File: config.mk
export PLATFORM = ihp-sg13g2
export DESIGN_NAME = sequenciador_programa
export DESIGN_NICKNAME = d
export VERILOG_FILES = /design/src/rtl/sequenciador_programa.sv
export SDC_FILE = /design/constraint.sdc
export NUM_CORES = 1
export LEC_CHECK = 0
export ABC_CLOCK_PERIOD_IN_PS = 1200
export CAP_MARGIN = 20
export CELL_PAD_IN_SITES_DETAIL_PLACEMENT = 1
export CELL_PAD_IN_SITES_GLOBAL_PLACEMENT = 1
export CORE_MARGIN = 20
export CORE_UTILIZATION = 49
export CTS_CLUSTER_SIZE = 7
export DETAILED_ROUTE_END_ITERATION = 12
export DONT_BUFFER_PORTS = 1
export PLACE_DENSITY = 0.86
export REMOVE_ABC_BUFFERS = 1
export SLEW_MARGIN = 20
export SYNTH_ARGS = -nofsm -noshare
export SYNTH_HDL_FRONTEND = slang
export SYNTH_SLANG_ARGS = --single-unit
File: constraint.sdc
create_clock -name Clock -period 1.2 [get_ports Clock]
set_input_delay 0 -clock Clock [delete_from_list [all_inputs] [get_ports Clock]]
set_output_delay 0 -clock Clock [all_outputs]
set_load 0.03 [all_outputs]
File: src/rtl/sequenciador_programa.sv
// Program sequencer: holds a small program image and feeds it word by word to a
// multicycle processor, pacing issue on ProcDone with a watchdog on each instruction.
module sequenciador_programa #(
   parameter int PROG_DEPTH = 16,
   parameter int WD_LIMIT   = 7
) (
   input  logic        Clock,
   input  logic        Reset,
   input  logic        LoadEn,
   input  logic [3:0]  LoadAddr,
   input  logic [15:0] LoadData,
   input  logic        Start,
   input  logic [4:0]  Length,
   input  logic        ProcDone,
   output logic [15:0] DIN,
   output logic        Run,
   output logic        Busy,
   output logic        Finished,
   output logic        Error,
   output logic [3:0]  PC,
   output logic [4:0]  InstrCount
);

   typedef enum logic [2:0] {
      S_IDLE,
      S_ISSUE,
      S_IMM,
      S_WAIT,
      S_FINISH
   } state_t;

   localparam logic [2:0] WD_LAST = 3'(WD_LIMIT - 1);
   localparam logic [2:0] OP_MVI  = 3'b001;

   state_t      state_q, state_d;
   logic [3:0]  pc_q, pc_d;
   logic [4:0]  cnt_q, cnt_d;
   logic [4:0]  len_q, len_d;
   logic        err_q, err_d;
   logic [2:0]  wd_q, wd_d;
   logic [15:0] mem_q [PROG_DEPTH];

   logic [15:0] word;
   logic [4:0]  len_eff;
   logic [4:0]  pc_inc;
   logic        last_word;
   logic        is_mvi;
   logic        mem_we;

   assign word      = mem_q[pc_q];
   assign len_eff   = (Length > 5'd16) ? 5'd16 : Length;
   assign pc_inc    = {1'b0, pc_q} + 5'd1;
   assign last_word = (pc_inc >= len_q);
   assign is_mvi    = (word[8:6] == OP_MVI);
   assign mem_we    = LoadEn && (state_q == S_IDLE) && !Reset;

   always_comb begin
      state_d = state_q;
      pc_d    = pc_q;
      cnt_d   = cnt_q;
      len_d   = len_q;
      err_d   = err_q;
      wd_d    = wd_q;
      DIN     = 16'h0000;
      Run     = 1'b0;
      case (state_q)
         S_IDLE: begin
            if (Start) begin
               err_d = 1'b0;
               len_d = len_eff;
               if (len_eff != 5'd0) begin
                  pc_d    = 4'd0;
                  cnt_d   = 5'd0;
                  state_d = S_ISSUE;
               end else begin
                  state_d = S_FINISH;
               end
            end
         end
         S_ISSUE: begin
            Run  = 1'b1;
            DIN  = word;
            wd_d = 3'd0;
            // An mvi needs its immediate word inside the program, otherwise the run is malformed.
            if (is_mvi) begin
               if (!last_word) begin
                  pc_d    = pc_q + 4'd1;
                  state_d = S_IMM;
               end else begin
                  err_d   = 1'b1;
                  state_d = S_IDLE;
               end
            end else begin
               state_d = S_WAIT;
            end
         end
         S_IMM, S_WAIT: begin
            DIN = word;
            if (ProcDone) begin
               cnt_d = cnt_q + 5'd1;
               wd_d  = 3'd0;
               if (last_word) begin
                  state_d = S_FINISH;
               end else begin
                  pc_d    = pc_q + 4'd1;
                  state_d = S_ISSUE;
               end
            end else if (wd_q == WD_LAST) begin
               err_d   = 1'b1;
               wd_d    = 3'd0;
               state_d = S_IDLE;
            end else begin
               wd_d = wd_q + 3'd1;
            end
         end
         S_FINISH: begin
            state_d = S_IDLE;
         end
         default: begin
            state_d = S_IDLE;
         end
      endcase
   end

   always_ff @(posedge Clock) begin
      if (Reset) begin
         state_q <= S_IDLE;
         pc_q    <= 4'd0;
         cnt_q   <= 5'd0;
         len_q   <= 5'd0;
         err_q   <= 1'b0;
         wd_q    <= 3'd0;
      end else begin
         state_q <= state_d;
         pc_q    <= pc_d;
         cnt_q   <= cnt_d;
         len_q   <= len_d;
         err_q   <= err_d;
         wd_q    <= wd_d;
      end
   end

   // Program image is deliberately outside the reset domain so a reset keeps the loaded program.
   always_ff @(posedge Clock) begin
      if (mem_we) begin
         mem_q[LoadAddr] <= LoadData;
      end
   end

   assign Busy       = (state_q != S_IDLE);
   assign Finished   = (state_q == S_FINISH);
   assign Error      = err_q;
   assign PC         = pc_q;
   assign InstrCount = cnt_q;

endmodule

File: ihp-sg13g2_excerpts/config.mk
# Some lines of ihp-sg13g2/config.mk
# A value set with ?= is a default, which the design's own settings replace.
export DONT_USE_CELLS += \
sg13g2_lgcp_1 \
sg13g2_sighold \
sg13g2_slgcp_1 \
sg13g2_dfrbp_2
export IO_PLACER_V ?= Metal2
export IO_PLACER_H ?= Metal3
export CORE_MARGIN ?= 17.5
export PLACE_DENSITY ?= 0.65
export MIN_ROUTING_LAYER    ?= Metal2
export MAX_ROUTING_LAYER    ?= Metal5
File: ihp-sg13g2_excerpts/tech.lef
# Some lines of ihp-sg13g2/lef/sg13g2_tech.lef
LAYER Metal2
  TYPE ROUTING ;
  DIRECTION VERTICAL ;
  PITCH 0.48 ;
  WIDTH 0.20 ;
END Metal2
LAYER Metal3
  TYPE ROUTING ;
  DIRECTION HORIZONTAL ;
  PITCH 0.42 ;
  WIDTH 0.20 ;
END Metal3
LAYER Metal4
  TYPE ROUTING ;
  DIRECTION VERTICAL ;
  PITCH 0.48 ;
  WIDTH 0.20 ;
END Metal4
LAYER Metal5
  TYPE ROUTING ;
  DIRECTION HORIZONTAL ;
  PITCH 0.42 ;
  WIDTH 0.20 ;
END Metal5
# Some lines of ihp-sg13g2/lef/sg13g2_stdcell.lef
SITE CoreSite
  CLASS CORE ;
  SIZE 0.48 BY 3.78 ;
END CoreSite
File: ihp-sg13g2_excerpts/setRC.tcl
# Some lines of ihp-sg13g2/setRC.tcl
# Resistance in kohm and capacitance in pF, per um of wire. Final timing uses extracted values instead.
set_layer_rc -layer Metal2 -resistance 2.53519E-03 -capacitance 1.69121E-04
set_layer_rc -layer Metal3 -resistance 1.54329E-03 -capacitance 1.82832E-04
set_layer_rc -layer Metal4 -resistance 6.31424E-04 -capacitance 1.66454E-04
set_layer_rc -layer Metal5 -resistance 6.84051E-04 -capacitance 8.57431E-05
set_wire_rc -signal -resistance 2.07259E-03 -capacitance 1.73072E-04
set_wire_rc -clock -resistance 2.48603E-03 -capacitance 1.44812E-04
File: ihp-sg13g2_excerpts/cells.lib
/* Excerpt of the cell library that the flow read, with its values unchanged. It holds, for a
   selection of cell families, the type with the most total area after synthesis of run 1. It also
   covers part of the worst setup path after synthesis of run 1. Some of that path's arcs have their
   delay table, in full. Of an arc's conditions, only those that set its delay on the path are kept.
   Further tables are examples, with their first few index points only. Other cells, attributes and
   tables are omitted. */
/* ihp-sg13g2/lib/sg13g2_stdcell_typ_1p20V_25C.lib */
library (sg13g2_stdcell_typ_1p20V_25C) {
  delay_model : table_lookup;
  capacitive_load_unit (1,pf);
  leakage_power_unit : "1pW";
  time_unit : "1ns";
  voltage_unit : "1V";
  nom_temperature : 25;
  nom_voltage : 1.2;
  operating_conditions (sg13g2_stdcell_typ_1p20V_25C) {
    process : 1;
    temperature : 25;
    voltage : 1.2;
  }
  lu_table_template (TIMING_DELAY_7x7ds1) {
    variable_1 : input_net_transition;
    variable_2 : total_output_net_capacitance;
  }
  power_lut_template (passive_POWER_7x1ds1) {
    variable_1 : input_transition_time;
  }
  cell (sg13g2_buf_8) {
    area : 23.5872;
    cell_leakage_power : 692.69;
    pin (X) {
      direction : "output";
      function : "A";
    }
    pin (A) {
      direction : "input";
      capacitance : 0.00856578;
    }
  }
  cell (sg13g2_dfrbpq_1) {
    area : 48.9888;
    cell_leakage_power : 510.516;
    pin (Q) {
      direction : "output";
      function : "IQ";
    }
    pin (CLK) {
      direction : "input";
      capacitance : 0.00276968;
      internal_power () {
        rise_power (passive_POWER_7x1ds1) {
          index_1 ("0.0186, 0.0966");
          values ( \
            "0.0110468, 0.0106605" \
          );
        }
      }
    }
    pin (D) {
      direction : "input";
      capacitance : 0.00141962;
    }
    pin (RESET_B) {
      direction : "input";
      capacitance : 0.00508666;
    }
    ff (IQ,IQN) {
      clear : "RESET_B'";
      clocked_on : "CLK";
      next_state : "D";
    }
  }
  cell (sg13g2_mux2_1) {
    area : 18.144;
    cell_leakage_power : 246.339;
    pin (X) {
      direction : "output";
      function : "(!S*A0)+(S*A1)";
    }
    pin (A0) {
      direction : "input";
      capacitance : 0.00278055;
    }
    pin (A1) {
      direction : "input";
      capacitance : 0.00288461;
    }
    pin (S) {
      direction : "input";
      capacitance : 0.00505031;
    }
  }
  cell (sg13g2_nand4_1) {
    area : 10.8864;
    pin (Y) {
      direction : "output";
      function : "!(A*B*C*D)";
      timing () {
        related_pin : "D";
        timing_sense : negative_unate;
        timing_type : combinational;
        cell_fall (TIMING_DELAY_7x7ds1) {
          index_1 ("0.0186, 0.0966, 0.174, 0.3294, 0.6408, 1.263, 2.5074");
          index_2 ("0.001, 0.0234, 0.039, 0.0648, 0.108, 0.18, 0.3");
          values ( \
            "0.0829563, 0.26089, 0.383439, 0.585524, 0.924268, 1.4886, 2.429", \
            "0.108794, 0.289985, 0.412895, 0.615797, 0.954387, 1.51909, 2.45905", \
            "0.1265, 0.313436, 0.436884, 0.639755, 0.978807, 1.54337, 2.48389", \
            "0.15249, 0.354015, 0.480567, 0.684932, 1.02435, 1.58912, 2.53059", \
            "0.187634, 0.422377, 0.557601, 0.77073, 1.11463, 1.68012, 2.62139", \
            "0.228723, 0.531543, 0.685669, 0.918641, 1.28188, 1.86062, 2.80524", \
            "0.284925, 0.693449, 0.885356, 1.15815, 1.56272, 2.18255, 3.1595" \
          );
        }
      }
    }
    pin (A) {
      direction : "input";
      capacitance : 0.00287103;
    }
    pin (B) {
      direction : "input";
      capacitance : 0.00301034;
    }
    pin (C) {
      direction : "input";
      capacitance : 0.00302907;
    }
    pin (D) {
      direction : "input";
      capacitance : 0.00299934;
    }
  }
  cell (sg13g2_nor4_2) {
    area : 21.7728;
    pin (Y) {
      direction : "output";
      function : "!(A+B+C+D)";
      timing () {
        related_pin : "B";
        timing_sense : negative_unate;
        timing_type : combinational;
        cell_rise (TIMING_DELAY_7x7ds1) {
          index_1 ("0.0186, 0.0966, 0.174, 0.3294, 0.6408, 1.263, 2.5074");
          index_2 ("0.001, 0.0468, 0.078, 0.1296, 0.216, 0.36, 0.6");
          values ( \
            "0.106402, 0.381209, 0.565723, 0.870422, 1.38039, 2.23012, 3.64633", \
            "0.131772, 0.407908, 0.592791, 0.898184, 1.40872, 2.25888, 3.6756", \
            "0.148284, 0.429142, 0.614416, 0.91995, 1.43094, 2.28123, 3.69725", \
            "0.171035, 0.469407, 0.655678, 0.961455, 1.47611, 2.32276, 3.73989", \
            "0.198486, 0.541047, 0.735455, 1.04524, 1.55715, 2.40812, 3.82583", \
            "0.229612, 0.652975, 0.869757, 1.19948, 1.724, 2.5772, 3.99471", \
            "0.283305, 0.82364, 1.08197, 1.45514, 2.02385, 2.90841, 4.33699" \
          );
        }
      }
    }
    pin (A) {
      direction : "input";
      capacitance : 0.00575888;
    }
    pin (B) {
      direction : "input";
      capacitance : 0.00571716;
    }
    pin (C) {
      direction : "input";
      capacitance : 0.00567206;
    }
    pin (D) {
      direction : "input";
      capacitance : 0.00553397;
    }
  }
  cell (sg13g2_o21ai_1) {
    area : 9.072;
    pin (Y) {
      direction : "output";
      function : "!((A1+A2)*B1)";
      timing () {
        related_pin : "B1";
        timing_sense : negative_unate;
        timing_type : combinational;
        when : "(!A1 * A2)";
        cell_rise (TIMING_DELAY_7x7ds1) {
          index_1 ("0.0186, 0.0966, 0.174, 0.3294, 0.6408, 1.263, 2.5074");
          index_2 ("0.001, 0.0234, 0.039, 0.0648, 0.108, 0.18, 0.3");
          values ( \
            "0.0262113, 0.103863, 0.156151, 0.242507, 0.386914, 0.627693, 1.0289", \
            "0.049992, 0.147256, 0.200681, 0.287231, 0.43188, 0.672791, 1.0747", \
            "0.0625123, 0.18345, 0.241251, 0.329751, 0.474512, 0.715363, 1.11694", \
            "0.0802571, 0.241576, 0.311932, 0.411152, 0.56194, 0.803997, 1.20556", \
            "0.103777, 0.328262, 0.421662, 0.547293, 0.722422, 0.979961, 1.38616", \
            "0.13537, 0.446501, 0.576663, 0.744918, 0.972709, 1.28196, 1.72688", \
            "0.176977, 0.604649, 0.788552, 1.02673, 1.33513, 1.7471, 2.29607" \
          );
        }
      }
    }
    pin (A1) {
      direction : "input";
      capacitance : 0.00337155;
    }
    pin (A2) {
      direction : "input";
      capacitance : 0.0033406;
    }
    pin (B1) {
      direction : "input";
      capacitance : 0.00320963;
    }
  }
}
# After elaboration in Yosys (flattened, before gate mapping)
# Memories as Yosys holds them, arrays and structs flattened. A register that Yosys moved wholly into a read port is not among the register bits.
# Cells that the tools add are included.
[totals]
mem_bits_rw = 256
output_inout_bits = 29
ff_bits = 21
n_memories = 1
[classes]
magnitude_cmp = 2
n_eq_ne = 14
n_mux = 34
n_addsub = 4
reduce_logical = 16
[mem_list]
columns = ["memory", "words", "word_bits", "read_ports", "rd_clocked_by_memory_dff", "write_ports", "line_no", "source"]
rows = [
  ["mem_q", 16, 16, 1, 1, 1, "41", "logic [15:0] mem_q [PROG_DEPTH];"],
]
[ops]
columns = ["op", "n"]
rows = [
  ["$mux 4", 7],
  ["$mux 3", 8],
  ["$mux 5", 4],
  ["$mux 16", 1],
  ["$ne 2x2->1 const B", 6],
  ["$pmux 4 s3", 1],
  ["$pmux 5 s2", 1],
  ["$pmux 3 s3", 1],
  ["$mux 1", 8],
  ["$eq 3x1->1 const B", 2],
  ["$eq 3x2->1 const B", 2],
  ["$eq 3x3->1 const B", 2],
  ["$pmux 3 s2", 1],
  ["$reduce_and 6->1", 1],
  ["$reduce_bool 3->1", 2],
  ["$add 4x1->5 const B", 1],
  ["$add 5x1->5 const B", 1],
  ["$ge 5x5->1", 1],
  ["$gt 5x5->1 const B", 1],
  ["$reduce_and 5->1", 1],
  ["$reduce_bool 5->1", 1],
  ["$add 4x1->4 const B", 1],
  ["$reduce_and 2->1", 2],
  ["$reduce_and 4->1", 1],
  ["other kinds (11)", 13],
]

# Logic depth before layout (Yosys ltp)
# Gate-level depths: netlist of run 1.
[depth]
depth_word = 8
mapped_depth = 10
ltp_nobuf = 7

# Least setup slack after synthesis of run 1
# No wires, ideal clock.
[synth_path]
kind = "register -> register"
from = "reg pc_q[1] (netlist: PC[1])"
to = "reg pc_q[0] (netlist: PC[0])"
slack_ps = -173
required_ps = 1068
n_path_buf = 0
path_stages_with_launch = 8
arrival_ps = 1240
cell_sequence = "dfrbpq_1 > nand2b_1 > a221oi_1 > nor4_1 > nor4_2 > nor2b_2 > nand4_1 > o21ai_1"
[synth_between]
elab_chain_len = 5
word_cells_on_any_way = 6
classes_between = "add/sub: 1; order compare: 1; mux: 4"
[synth_rtl]
columns = ["element", "line_no", "source"]
rows = [
  ["from (decl)", "36", "logic [3:0] pc_q, pc_d;"],
  ["from (signal assigned)", "135", "pc_q <= pc_d;"],
  ["$add 4x1->5 (*)", "52", "assign pc_inc = {1'b0, pc_q} + 5'd1;"],
  ["$ge 5x5->1 (*)", "53", "assign last_word = (pc_inc >= len_q);"],
  ["$mux 4 (*)", "--", ""],
  ["$mux 4, on equally long branches", "--", ""],
  ["$pmux 4 s3 (*)", "--", ""],
]
# Mark *: on every way between the ends. The rest lies on a longest branch, timed or not. The select of a mux whose other input is x is not followed.
# A chain may end at the register's enable or synchronous reset.

# Worst setup path after layout of run 1
[layout_path]
from = "reg state_q[0]"
to = "mem mem_q[6][14]"
[layout_between]
elab_chain_len = 5
[layout_rtl]
columns = ["element", "line_no", "source"]
rows = [
  ["from (decl)", "35", "state_t state_q, state_d;"],
  ["from (signal assigned)", "134", "state_q <= state_d;"],
  ["$logic_not 3->1", "55", "assign mem_we = LoadEn && (state_q == S_IDLE) && !Reset;"],
  ["$logic_and 1x1->1 (2 in series)", "55", ""],
  ["$mux 1", "145", "if (mem_we) begin"],
  ["$mux 1 (implied by the code)", "146", "mem_q[LoadAddr] <= LoadData;"],
  ["to (decl)", "41", ""],
]
# No other way between the ends.

# Cells and area after synthesis of run 1, for the excerpt's cell types
[synth_cell_usage]
columns = ["cell_type", "n", "total_area_um2"]
rows = [
  ["dfrbpq_1", 281, 13765.9],
  ["mux2_1", 259, 4699.3],
  ["buf_8", 16, 377.4],
  ["o21ai_1", 13, 117.9],
  ["nand4_1", 5, 54.4],
  ["nor4_2", 1, 21.8],
  ["types not in the excerpt (28)", 329, 5323.3],
  ["total", 904, 24360.0],
]

# Worst setup path after synthesis of run 1, arc by arc
# No wires, ideal clock.
[synth_path_start]
kind = "register -> register"
launch_clock_arrival_ns = 0.0000
[synth_path_arcs]
columns = ["cell_type", "arc", "edges", "input_transition_ns", "fanout", "load_pF", "arc_delay_ns", "out_arrival_ns"]
rows = [
  ["dfrbpq_1", "CLK to Q", "rise to fall", 0.0000, 6, 0.0430, 0.2436, 0.2436],
  ["nand2b_1", "A_N to Y", "fall to fall", 0.1370, 2, 0.0058, 0.1258, 0.3694],
  ["a221oi_1", "B1 to Y", "fall to rise", 0.0511, 2, 0.0060, 0.1516, 0.5209],
  ["nor4_1", "B to Y", "rise to fall", 0.1446, 1, 0.0057, 0.0916, 0.6125],
  ["nor4_2", "B to Y", "fall to rise", 0.0593, 8, 0.0241, 0.2586, 0.8711],
  ["nor2b_2", "B_N to Y", "rise to rise", 0.2612, 4, 0.0125, 0.1970, 1.0682],
  ["nand4_1", "D to Y", "rise to fall", 0.0758, 1, 0.0031, 0.1190, 1.1872],
  ["o21ai_1", "B1 to Y", "fall to rise", 0.0820, 2, 0.0028, 0.0532, 1.2403],
]
[synth_capture]
arrival_ns = 1.2403
required_ns = 1.0678
slack_ns = -0.1725

==> impl_metrics.tcl, run 1 <==
set metrics [dict create \
    critical_path.max_fanout 4 \
    synth_cells 904 \
    tritoncts_num_sinks 281 \
    layout.area.seq_um2 13780 \
    finish.instance_area_um2 33090 \
    route.final.wire_length_um 71890 \
    num_io_pins 59 \
    worst-endpoint-arrival_ns 1.84 \
    core.rowCount 58 \
    clk-insertion-delay-late_ns 0.33 \
    final_hold_viol_count 0 \
    detailroute.via_count 10213 \
    reg2reg_to "mem_q[6][14]$_DFFE_PP_" \
    final_gp_congestion 0.5000 \
    final_cycle_utilization_of_the_critical_path_pct 136.9 \
    cts.clk_slew.worst_paths_ns 0.03 \
    timing.reg2reg.worst_path_depth 10 \
    cts_max_path_buffers 3 \
    finish.utilization_pct 67.77 \
    post-place-ws_ns -0.3915 \
    worst_clock_skew_ns 0.01466 \
    cts_buffers 50 \
    clock_tree_from_tritoncts "done" \
    synth.avg_cell_area_um2 26.95 \
    sequential_fraction_of_design_power_pct 54.2 \
    main_synth_ff_type "sg13g2_dfrbpq_1" \
    final-max-slew-violation-count 0 \
    maximum_number_of_pins_on_one_net_before_global_route_repair 19 \
    synthesis.area_um2 24360 \
    antenna_found_initial 0 \
    design_power_total_mw 30.74 \
    worst-r2r-setup-slack_ns -0.44 \
    synth-seq-area-share_pct 56.51 \
    fanout_violations 1 \
    post_synth_num_cell_types 34 \
    grt_setup_unrepaired "yes" \
    worstSetupStartpointType "flop" \
    maxCapViolations 0 \
    clockRootBuffer "sg13g2_buf_8" \
    hold_path_end "InstrCount[3]$_SDFFE_PP0P_" \
    slew_headroom_pct 84.64 \
    cellLeakagePower_nw 1159 \
    status "complete, but fails checks" \
    fillers 2479 \
    path_class "flop to flop" \
    starting_drt_drc_count 794 \
    layout_commonest_cell "sg13g2_tiehi" \
    global_route.usage.total_pct 11.30 \
    hold_path_startpoint "Reset" \
    switching_power_mw 6.369 \
    num_antenna_cells 0 \
    p_int_mw 24.37 \
    height_of_the_die_um 263.0 \
    worst_hold_slack_ns 0.02192 \
    drt_pre_antenna_iters 5 \
    drive_above_1_share_pct 19.03 \
    ys_ff_latch 281 \
    timing.hold.worst_path_depth 4 \
    finish.net_count 1468 \
    p_sw_share_pct 20.72 \
    tightest_slew_ns 0.3852 \
    yosys_warnings 1 \
    placement.cell_area_um2 27550 \
    coreArea_um2 48830 \
    power.share.clock_pct 32.1 \
    cp_data_required_time_ns 1.40 \
    hpwlAfterDp_um 33490 \
    power.density_cell_area_nw_per_um2 929.1 \
    mostFrequentLayoutCells "281 x sg13g2_tiehi, 273 x sg13g2_dfrbpq_1, 259 x sg13g2_mux2_1" \
    finalSetupViolCount 285 \
    worstSetupEndpointType "flop" \
    htree_num_levels 3 \
    dieArea_um2 69150 \
    drt.antenna.violating_nets 0 \
    well_tap_cells 0 \
    achievable-frequency_mhz 608.7 \
    wl_per_cell_um 49.75 \
    worst_r2r_startpoint "state_q[0]$_SDFFE_PP0P_" \
    placement.io_buffers 0 \
    dieWidth_um 263.0 \
    multiInputGateArea_um2 9459 \
    area_growth_syn_to_layout_pct 35.84 \
    route.detailed.vias_per_inst 7.068 \
    finalCriticalPeriod_ns 1.643 \
    grt_pass1_vias 9893 \
    hold_path.class "primary input to flop" \
    combPwrFrac_pct 13.7 \
    failing_checks "max-fanout violations, negative setup slack" \
    floorplan.initialDensity_pct 49.89 \
    detail_route.drc_violations 0 \
    worst_vdd_ir_v 0.009939 \
    grt_pass1_wl_um 86850 \
    grt_overflow 0 \
    layout_setup_ws_ns -0.4430 \
]
cell type report:
cell class	count	area share, %
Sequential cell	281	41.64
Multi-Input combinational cell	507	28.58
Timing Repair Buffer	300	15.92
Clock buffer	58	7.358
Tie cell	281	6.163
Inverter	17	0.3125
Clock inverter	1	0.01645
logic make-up after synthesis:
| kind of cell | count (synthesis) | share of synthesized area, % |
|---|---|---|
| mux | 337 | 31.49 |
| flops | 281 | 56.51 |
| simple gates | 127 | 4.886 |
| buf+inv | 115 | 5.318 |
| compound gates | 43 | 1.765 |
| other cells | 1 | 0.02979 |
registers in the layout, summed over array words and instances, names as in the netlist, named ones only:
signal,flops
Error,1
PC,4
state_q,3
InstrCount,5
len_q,5
wd_q,3
mem_q,256
Yosys cell counts, types with 13 or more instances:
| library cell | n | area share (%) |
|---|---|---|
| sg13g2_nor2_1 | 24 | 0.72 |
| sg13g2_inv_1 | 17 | 0.38 |
| sg13g2_buf_4 | 18 | 1.1 |
| sg13g2_buf_8 | 16 | 1.5 |
| sg13g2_dfrbpq_1 | 281 | 57 |
| sg13g2_mux2_1 | 259 | 19 |
| sg13g2_buf_2 | 13 | 0.48 |
| sg13g2_nor2b_1 | 24 | 0.89 |
| sg13g2_mux4_1 | 78 | 12 |
| sg13g2_buf_1 | 49 | 1.5 |
| sg13g2_a21oi_1 | 20 | 0.74 |
| sg13g2_nand2_1 | 18 | 0.54 |
| sg13g2_o21ai_1 | 13 | 0.48 |
worst max-delay path, stage by stage, from the launching register on:
cell,delay [ns]
sg13g2_dfrbpq_2,0.19
sg13g2_nor3_2,0.10
sg13g2_and3_2,0.21
sg13g2_buf_2,0.11
sg13g2_nand3b_1,0.17
sg13g2_buf_4,0.15
sg13g2_buf_8,0.08
sg13g2_nor2_2,0.11
sg13g2_buf_8,0.14
sg13g2_buf_16,0.08
sg13g2_mux2_1,0.18
worst max-delay path by stage:
stage / startpoint / to / slack (ns) / cells after the start
finish: state_q[0]$_SDFFE_PP0P_ / mem_q[6][14]$_DFFE_PP_ / -0.44 / 10
global route: state_q[0]$_SDFFE_PP0P_ / mem_q[7][9]$_DFFE_PP_ / -0.50 / 10
CTS: flop / PC[2]$_SDFFE_PP0P_ / -0.31 / 8
detailed placement: flop / PC[2]$_SDFFE_PP0P_ / -0.39 / 8
global placement: flop / flop / -0.31 / 8
floorplan: flop / PC[1]$_SDFFE_PP0P_ / -2.06 / 7
stage by stage:
| step | std cells | TNS [ns] |
|---|---|---|
| global placement | 1272 | -37.14 |
| CTS | 1380 | -41.68 |
| floorplan | 1086 | -139.26 |
| detailed placement | 1272 | -45.85 |
| finish | 1445 | -88.56 |
| global route | 1445 | -108.00 |
power by group through the flow:
| stage | combinational [mW] | clock (mW) | sequential (mW) |
|---|---|---|---|
| floorplan | 2.28 | 0 | 16.2 |
| global placement | 3.07 | 0 | 16.4 |
| detailed placement | 3.19 | 0 | 16.4 |
| CTS | 3.63 | 9.58 | 16.4 |
| global route | 4.44 | 10.2 | 16.7 |
| finish | 4.21 | 9.88 | 16.7 |
layer usage:
| metal | wire length [µm] | up-vias | global-route usage [%] |
|---|---|---|---|
| Metal5 | 0 | - | 0 |
| Metal4 | 4453 | 0 | 0.6226 |
| Metal3 | 27430 | 484 | 16.11 |
| Metal2 | 40010 | 5324 | 30.06 |
| Metal1 | - | 4405 | - |
repair_timing:
item                                    4_1_cts  5_1_grt
pin swaps                                    18       25
gates resized for setup                     164       83
setup buffers                                32       35
endpoints found under the setup margin      284      291
endpoints found under the hold margin       274       18
hold buffers                                 18        8
No activity file was read; power rests on OpenSTA's default activity.
==> run 2, diff against run 1 <==
==> constraint.sdc (replaced) <==
create_clock -name Clock -period 1.2 [get_ports Clock]
set_input_delay 0 -clock Clock [delete_from_list [all_inputs] [get_ports Clock]]
set_output_delay 0 -clock Clock [all_outputs]
set_load 0.01 [all_outputs]
==> run 2 against run 1 <==
Clock skew about the same. Count of clock-buffer cells in the layout unchanged. Die area stayed put. Hold slack gained 0.0066 ns. Sequential share of layout area grew 0.93 points. Total power shrank 2.1%. Global-route usage is 0.34 points lower. Sequential cell count unchanged. Highest routed layer is now Metal5. First-iteration DRC count shrank 20%. Critical endpoint is now PC[1]$_SDFFE_PP0P_. Utilization decreased by 1.5 points. The run ends with negative setup slack unresolved. Final area shrank 2.2%. Combinational power is 13% lower.
==> impl_metrics.tcl, run 2 (synthesized netlist as in run 1, its figures left out) <==
set metrics [dict create \
    status "complete, but fails checks" \
    failing_checks "negative setup slack" \
    dieWidth_um 263.0 \
    mostFrequentLayoutCells "281 x sg13g2_tiehi, 276 x sg13g2_dfrbpq_1, 259 x sg13g2_mux2_1" \
    final_cycle_utilization_of_the_critical_path_pct 131.4 \
    worstSetupStartpointType "flop" \
    route.final.wire_length_um 66850 \
    finalCriticalPeriod_ns 1.576 \
    starting_drt_drc_count 635 \
    well_tap_cells 0 \
    path_buf_inv 1 \
    area_growth_syn_to_layout_pct 32.82 \
    grt_pass1_wl_um 84420 \
    placement.cell_area_um2 26890 \
    finalSetupViolCount 284 \
    final-max-slew-violation-count 0 \
    maximum_number_of_pins_on_one_net_before_global_route_repair 19 \
    finalNonFillerCells 1396 \
    cts.clk_slew.worst_paths_ns 0.03 \
    fillers 2495 \
    coreArea_um2 48830 \
    hold_path.class "primary input to flop" \
    layout_commonest_cell "sg13g2_tiehi" \
    final_gp_congestion 0.5004 \
    clockRootBuffer "sg13g2_buf_8" \
    place.detailed.instances 1246 \
    slowest_delay_ns 0.23 \
    worst_path_max_delay_cell "sg13g2_mux4_1" \
    finalSetupTns_ns -59.84 \
    largest_register_ff_count 256 \
    cellLeakagePower_nw 1201 \
    tritoncts_num_sinks 281 \
    critical_path.max_fanout 8 \
    metal4_use_gr_pct 0.4402 \
    grt_overflow 0 \
    worst_clock_skew_ns 0.01501 \
    layout_setup_ws_ns -0.3764 \
    dieArea_um2 69150 \
    reg2reg_to "PC[1]$_SDFFE_PP0P_" \
    height_of_the_die_um 263.0 \
    total_number_of_cells_along_the_worst_setup_path 8 \
    worst_vdd_ir_v 0.02142 \
    top_register "mem_q" \
    grt_pass1_vias 9712 \
    clock_tree_from_tritoncts "done" \
    finish.utilization_pct 66.26 \
    clk-insertion-delay-late_ns 0.34 \
    detailroute.via_count 9629 \
    num_antenna_cells 0 \
    layout.area.seq_um2 13770 \
    finish.instance_area_um2 32360 \
    htree_num_levels 3 \
    finish.net_count 1419 \
    hold_path_end "mem_q[12][11]$_DFFE_PP_" \
    core.rowCount 58 \
    multiInputGateArea_um2 9488 \
    wl_per_cell_um 47.88 \
    global_route.usage.total_pct 10.95 \
    timing.hold.worst_path_depth 4 \
    cts_max_path_buffers 3 \
    grt.metal3_usage_pct 15.27 \
    detail_route.drc_violations 0 \
    num_io_pins 59 \
    path_class "flop to flop" \
    grt_busiest_layer "Metal2" \
    cts_buffers 50 \
    worst-endpoint-arrival_ns 1.77 \
    drt.antenna.violating_nets 0 \
    worst_path_dominant_cell_family "multiplexers" \
    achievable-frequency_mhz 634.4 \
    metal2_usage_pct 29.75 \
    cp_data_required_time_ns 1.39 \
    antenna_found_initial 0 \
    worst_hold_slack_ns 0.02854 \
    tightest_slew_ns 0.2661 \
    maxCapViolations 0 \
    post-place-ws_ns -0.3453 \
    floorplan.initialDensity_pct 49.89 \
    grt_setup_unrepaired "yes" \
    route.detailed.vias_per_inst 6.898 \
    design_power_total_mw 30.09 \
    final_hold_viol_count 0 \
    fanout_violations 0 \
    path_cells "buf_8 -> mux4_1 -> mux4_1 -> nor2b_2 -> nand4_1 -> a21oi_2 -> nand4_1 -> o21ai_1" \
    worstSetupEndpointType "flop" \
    placement.io_buffers 0 \
    drive_above_1_share_pct 16.83 \
    drt_pre_antenna_iters 5 \
    timing.reg2reg.worst_path_depth 8 \
    hpwlAfterDp_um 33400 \
    power.density_cell_area_nw_per_um2 929.9 \
    worst-r2r-setup-slack_ns -0.38 \
    hold_path_startpoint "LoadAddr[1]" \
    slew_headroom_pct 89.39 \
]
-- run 2: cell count changes in the layout (fill, tap and decap cells not counted), sizes merged --
cell / delta
dlygate4sd3: -2
buf: -47
-- run 2: final cells by class --
class                   instances  area share [%]
clock buffers                  58           7.525
clock inverters                 1         0.01682
inverters                      17          0.3196
multi-input cells             507           29.32
flip-flops and latches        281           42.57
tie cells                     281           6.303
repair buffers                251           13.94
-- run 2: how the worst max path moves through the flow --
stage / startpoint / endpoint
finish: flop / PC[1]$_SDFFE_PP0P_
floorplan: flop / PC[1]$_SDFFE_PP0P_
detailed placement: flop / flop
CTS: flop / DIN[1]
global route: flop / PC[1]$_SDFFE_PP0P_
global placement: flop / DIN[1]
-- run 2: per-layer routing --
layer	up-vias	wire, µm
Metal5	-	13
Metal4	2	3454
Metal3	367	25310
Metal2	4957	38060
Metal1	4303	-
-- run 2: report_power, final --
part	switching (mW)	internal (mW)	total, mW
logic	1.59	2.08	3.67
clock network	3.36	6.45	9.81
registers	1.04	15.6	16.6
total	5.99	24.1	30.1
-- run 2: worst register-to-register path, delay by kind of cell (launching register included) --
family | cells | stage delay, ns
AOI/OAI and AO/OA | 2 | 0.29
buffers and inverters | 1 | 0.11
DFF | 1 | 0.21
muxes | 2 | 0.43
and+or+nand+nor | 3 | 0.42
-- run 2: repair_timing --
action,4_1_cts,5_1_grt
endpoints found under the setup margin,284,296
hold buffers,24,0
setup buffers,28,14
gates resized for setup,177,63
pin swaps,19,25
hold endpoints to repair,279,0
==> run 3, diff against run 2 <==
Settings changed: ABC_CLOCK_PERIOD_IN_PS 1200 to 1600, CORE_UTILIZATION 49 to 54, HOLD_SLACK_MARGIN set to 0.06, PLACE_DENSITY 0.86 to 0.9, REMOVE_ABC_BUFFERS 1 to not set.
Clock period 1.2 ns to 1.6 ns, I/O delays scaled along.
==> run 3 against run 2 <==
The run now ends clean. Maximum frequency is 1.4% higher. Routed wire length is 24% lower. Utilization is 0.92 points higher. Largest power group unchanged.
==> impl_metrics.tcl, run 3 (synthesized netlist as in run 1, its figures left out) <==
set metrics [dict create \
    mostFrequentLayoutCells "281 x sg13g2_tiehi, 278 x sg13g2_dfrbpq_1, 259 x sg13g2_mux2_1" \
    status "complete, no violations" \
    cp_data_required_time_ns 1.78 \
    worst-r2r-setup-slack_ns 0.04 \
    height_of_the_die_um 252.4 \
    slew_headroom_pct 88.95 \
    finish.net_count 1339 \
    layout.area.seq_um2 13770 \
    worst-endpoint-arrival_ns 1.73 \
    route.final.wire_length_um 50790 \
    design_power_total_mw 21.72 \
    worst_vdd_ir_v 0.007417 \
    coreArea_um2 44110 \
    tritoncts_num_sinks 281 \
    drt.antenna.violating_nets 0 \
    p_int_mw 17.88 \
    clock_tree_from_tritoncts "done" \
    area_growth_syn_to_layout_pct 21.64 \
    power.density_cell_area_nw_per_um2 732.9 \
    placement.io_buffers 0 \
    fillers 2311 \
    critical_path.max_fanout 8 \
    drive_above_1_share_pct 10.56 \
    worstSetupEndpointType "flop" \
    tightest_slew_ns 0.2770 \
    combPwrFrac_pct 10.5 \
    worstSetupStartpointType "flop" \
    route.detailed.vias_per_inst 6.414 \
    layout_commonest_cell "sg13g2_tiehi" \
    finalCriticalPeriod_ns 1.555 \
    detailroute.via_count 8441 \
    num_io_pins 59 \
    well_tap_cells 0 \
    top_register "mem_q" \
    path_class "flop to flop" \
    final_gp_congestion 0.4949 \
    place.detailed.instances 1175 \
    num_antenna_cells 0 \
    maxCapViolations 0 \
    p_sw_share_pct 17.68 \
    largest_register_ff_count 256 \
    worst_clock_skew_ns 0.01188 \
    htree_num_levels 3 \
    achievable-frequency_mhz 643.0 \
    grt_pass1_wl_um 73580 \
    antenna_found_initial 0 \
    clk-insertion-delay-late_ns 0.33 \
    cts_max_path_buffers 3 \
    core.rowCount 55 \
    finalNonFillerCells 1316 \
    final_hold_viol_count 0 \
    dieArea_um2 63700 \
    maximum_number_of_pins_on_one_net_before_global_route_repair 17 \
    switching_power_mw 3.840 \
    sequential_fraction_of_design_power_pct 56.7 \
    cts.clk_slew.worst_paths_ns 0.02 \
    global_route.usage.total_pct 10.16 \
    grt_pass1_vias 8870 \
    grt_overflow 0 \
    fanout_violations 0 \
    detail_route.drc_violations 0 \
    final_cycle_utilization_of_the_critical_path_pct 97.19 \
    dieWidth_um 252.4 \
    cts_buffers 50 \
    hpwlAfterDp_um 32430 \
    final-max-slew-violation-count 0 \
    wl_per_cell_um 38.59 \
    cellLeakagePower_nw 999.6 \
    timing.reg2reg.worst_path_depth 8 \
    power.share.clock_pct 32.8 \
    starting_drt_drc_count 448 \
    multiInputGateArea_um2 9344 \
    clockRootBuffer "sg13g2_buf_8" \
    grt_setup_unrepaired "yes" \
    finalSetupViolCount 0 \
    floorplan.initialDensity_pct 55.23 \
    drt_pre_antenna_iters 4 \
    hold_path.class "primary input to flop" \
]
[run 3: changes by cell type in the layout (fill, tap and decap cells not counted), moves of 6 or more]
cell | before | now
sg13g2_buf_16 | 91 | 49
sg13g2_buf_8 | 56 | 24
sg13g2_buf_1 | 111 | 80
sg13g2_nor2b_1 | 4 | 19
sg13g2_nor2b_2 | 21 | 6
sg13g2_buf_2 | 17 | 29
sg13g2_dlygate4sd3_1 | 24 | 35
sg13g2_nor2_1 | 14 | 20
sg13g2_nor2_2 | 11 | 5
[run 3: stage by stage]
step | setup slack, ns | setup TNS, ns | hold slack, ns | utilization [%] | area [µm²]
6_report | 0.04490 | 0 | 0.1060 | 67.18 | 29630
5_1_grt | -0.05008 | -0.2230 | 0.07967 | 67.18 | 29630
4_1_cts | 0.0008757 | 0 | 0.07794 | 66.19 | 29190
3_5_place_dp | -0.03730 | -0.2178 | 0.06407 | 58.91 | 25980
3_3_place_gp | 0.02044 | 0 | 0.06143 | 58.91 | 25980
2_1_floorplan | 0.2328 | 0 | 0.1031 | - | 26390
[run 3: worst min-delay path by stage]
stage / startpoint / to / cells past startpoint
after floorplan: Length[4] / len_q[4]$_SDFFE_PP0P_ / 2
after global placement: Reset / InstrCount[2]$_SDFFE_PP0P_ / 1
after detailed placement: Reset / len_q[1]$_SDFFE_PP0P_ / 1
after CTS: LoadAddr[0] / mem_q[13][0]$_DFFE_PP_ / 4
after global routing: Reset / len_q[3]$_SDFFE_PP0P_ / 2
final: Reset / len_q[1]$_SDFFE_PP0P_ / 2
[run 3: repair_timing]
| action | in CTS | in global routing |
|---|---|---|
| hold buffers | 34 | 1 |
| gates resized for setup | 43 | 22 |
| setup buffers | 2 | 8 |
| pin swaps | 2 | 6 |
| endpoints found under the setup margin | 34 | 146 |
| endpoints found under the hold margin | 279 | 3 |
[run 3: layer usage]
metal / track usage (%) / vias to the layer above / routed length, µm
Metal5: 0 / - / 49
Metal4: 0.3931 / 4 / 1436
Metal3: 14.32 / 195 / 20160
Metal2: 27.41 / 4105 / 29140
Metal1: - / 4137 / -
[run 3: layout make-up]
class	instances	share of cell area (%)
Clock buffer	58	8.217
Clock inverter	1	0.01837
Tie cell	281	6.882
Multi-Input combinational cell	507	31.53
Sequential cell	281	46.47
Inverter	17	0.3184
Timing Repair Buffer	171	6.558
[run 3: power groups by stage]
stage	sequential, mW	clock, mW	combinational (mW)
after global routing	12.4	7.38	2.45
after global placement	12.3	0	1.89
after floorplan	12.1	0	1.74
final	12.3	7.12	2.28
after detailed placement	12.4	0	1.98
after CTS	12.3	7.13	2.19
[run 3: worst max-delay path: stages (launching register included)]
cell and delay, ns:
sg13g2_dfrbpq_2 0.21, sg13g2_buf_8 0.10, sg13g2_mux4_1 0.21, sg13g2_mux4_1 0.19, sg13g2_nor2b_2 0.14, sg13g2_nand4_1 0.13
sg13g2_a21oi_2 0.18, sg13g2_nor2b_2 0.16, sg13g2_o21ai_1 0.10
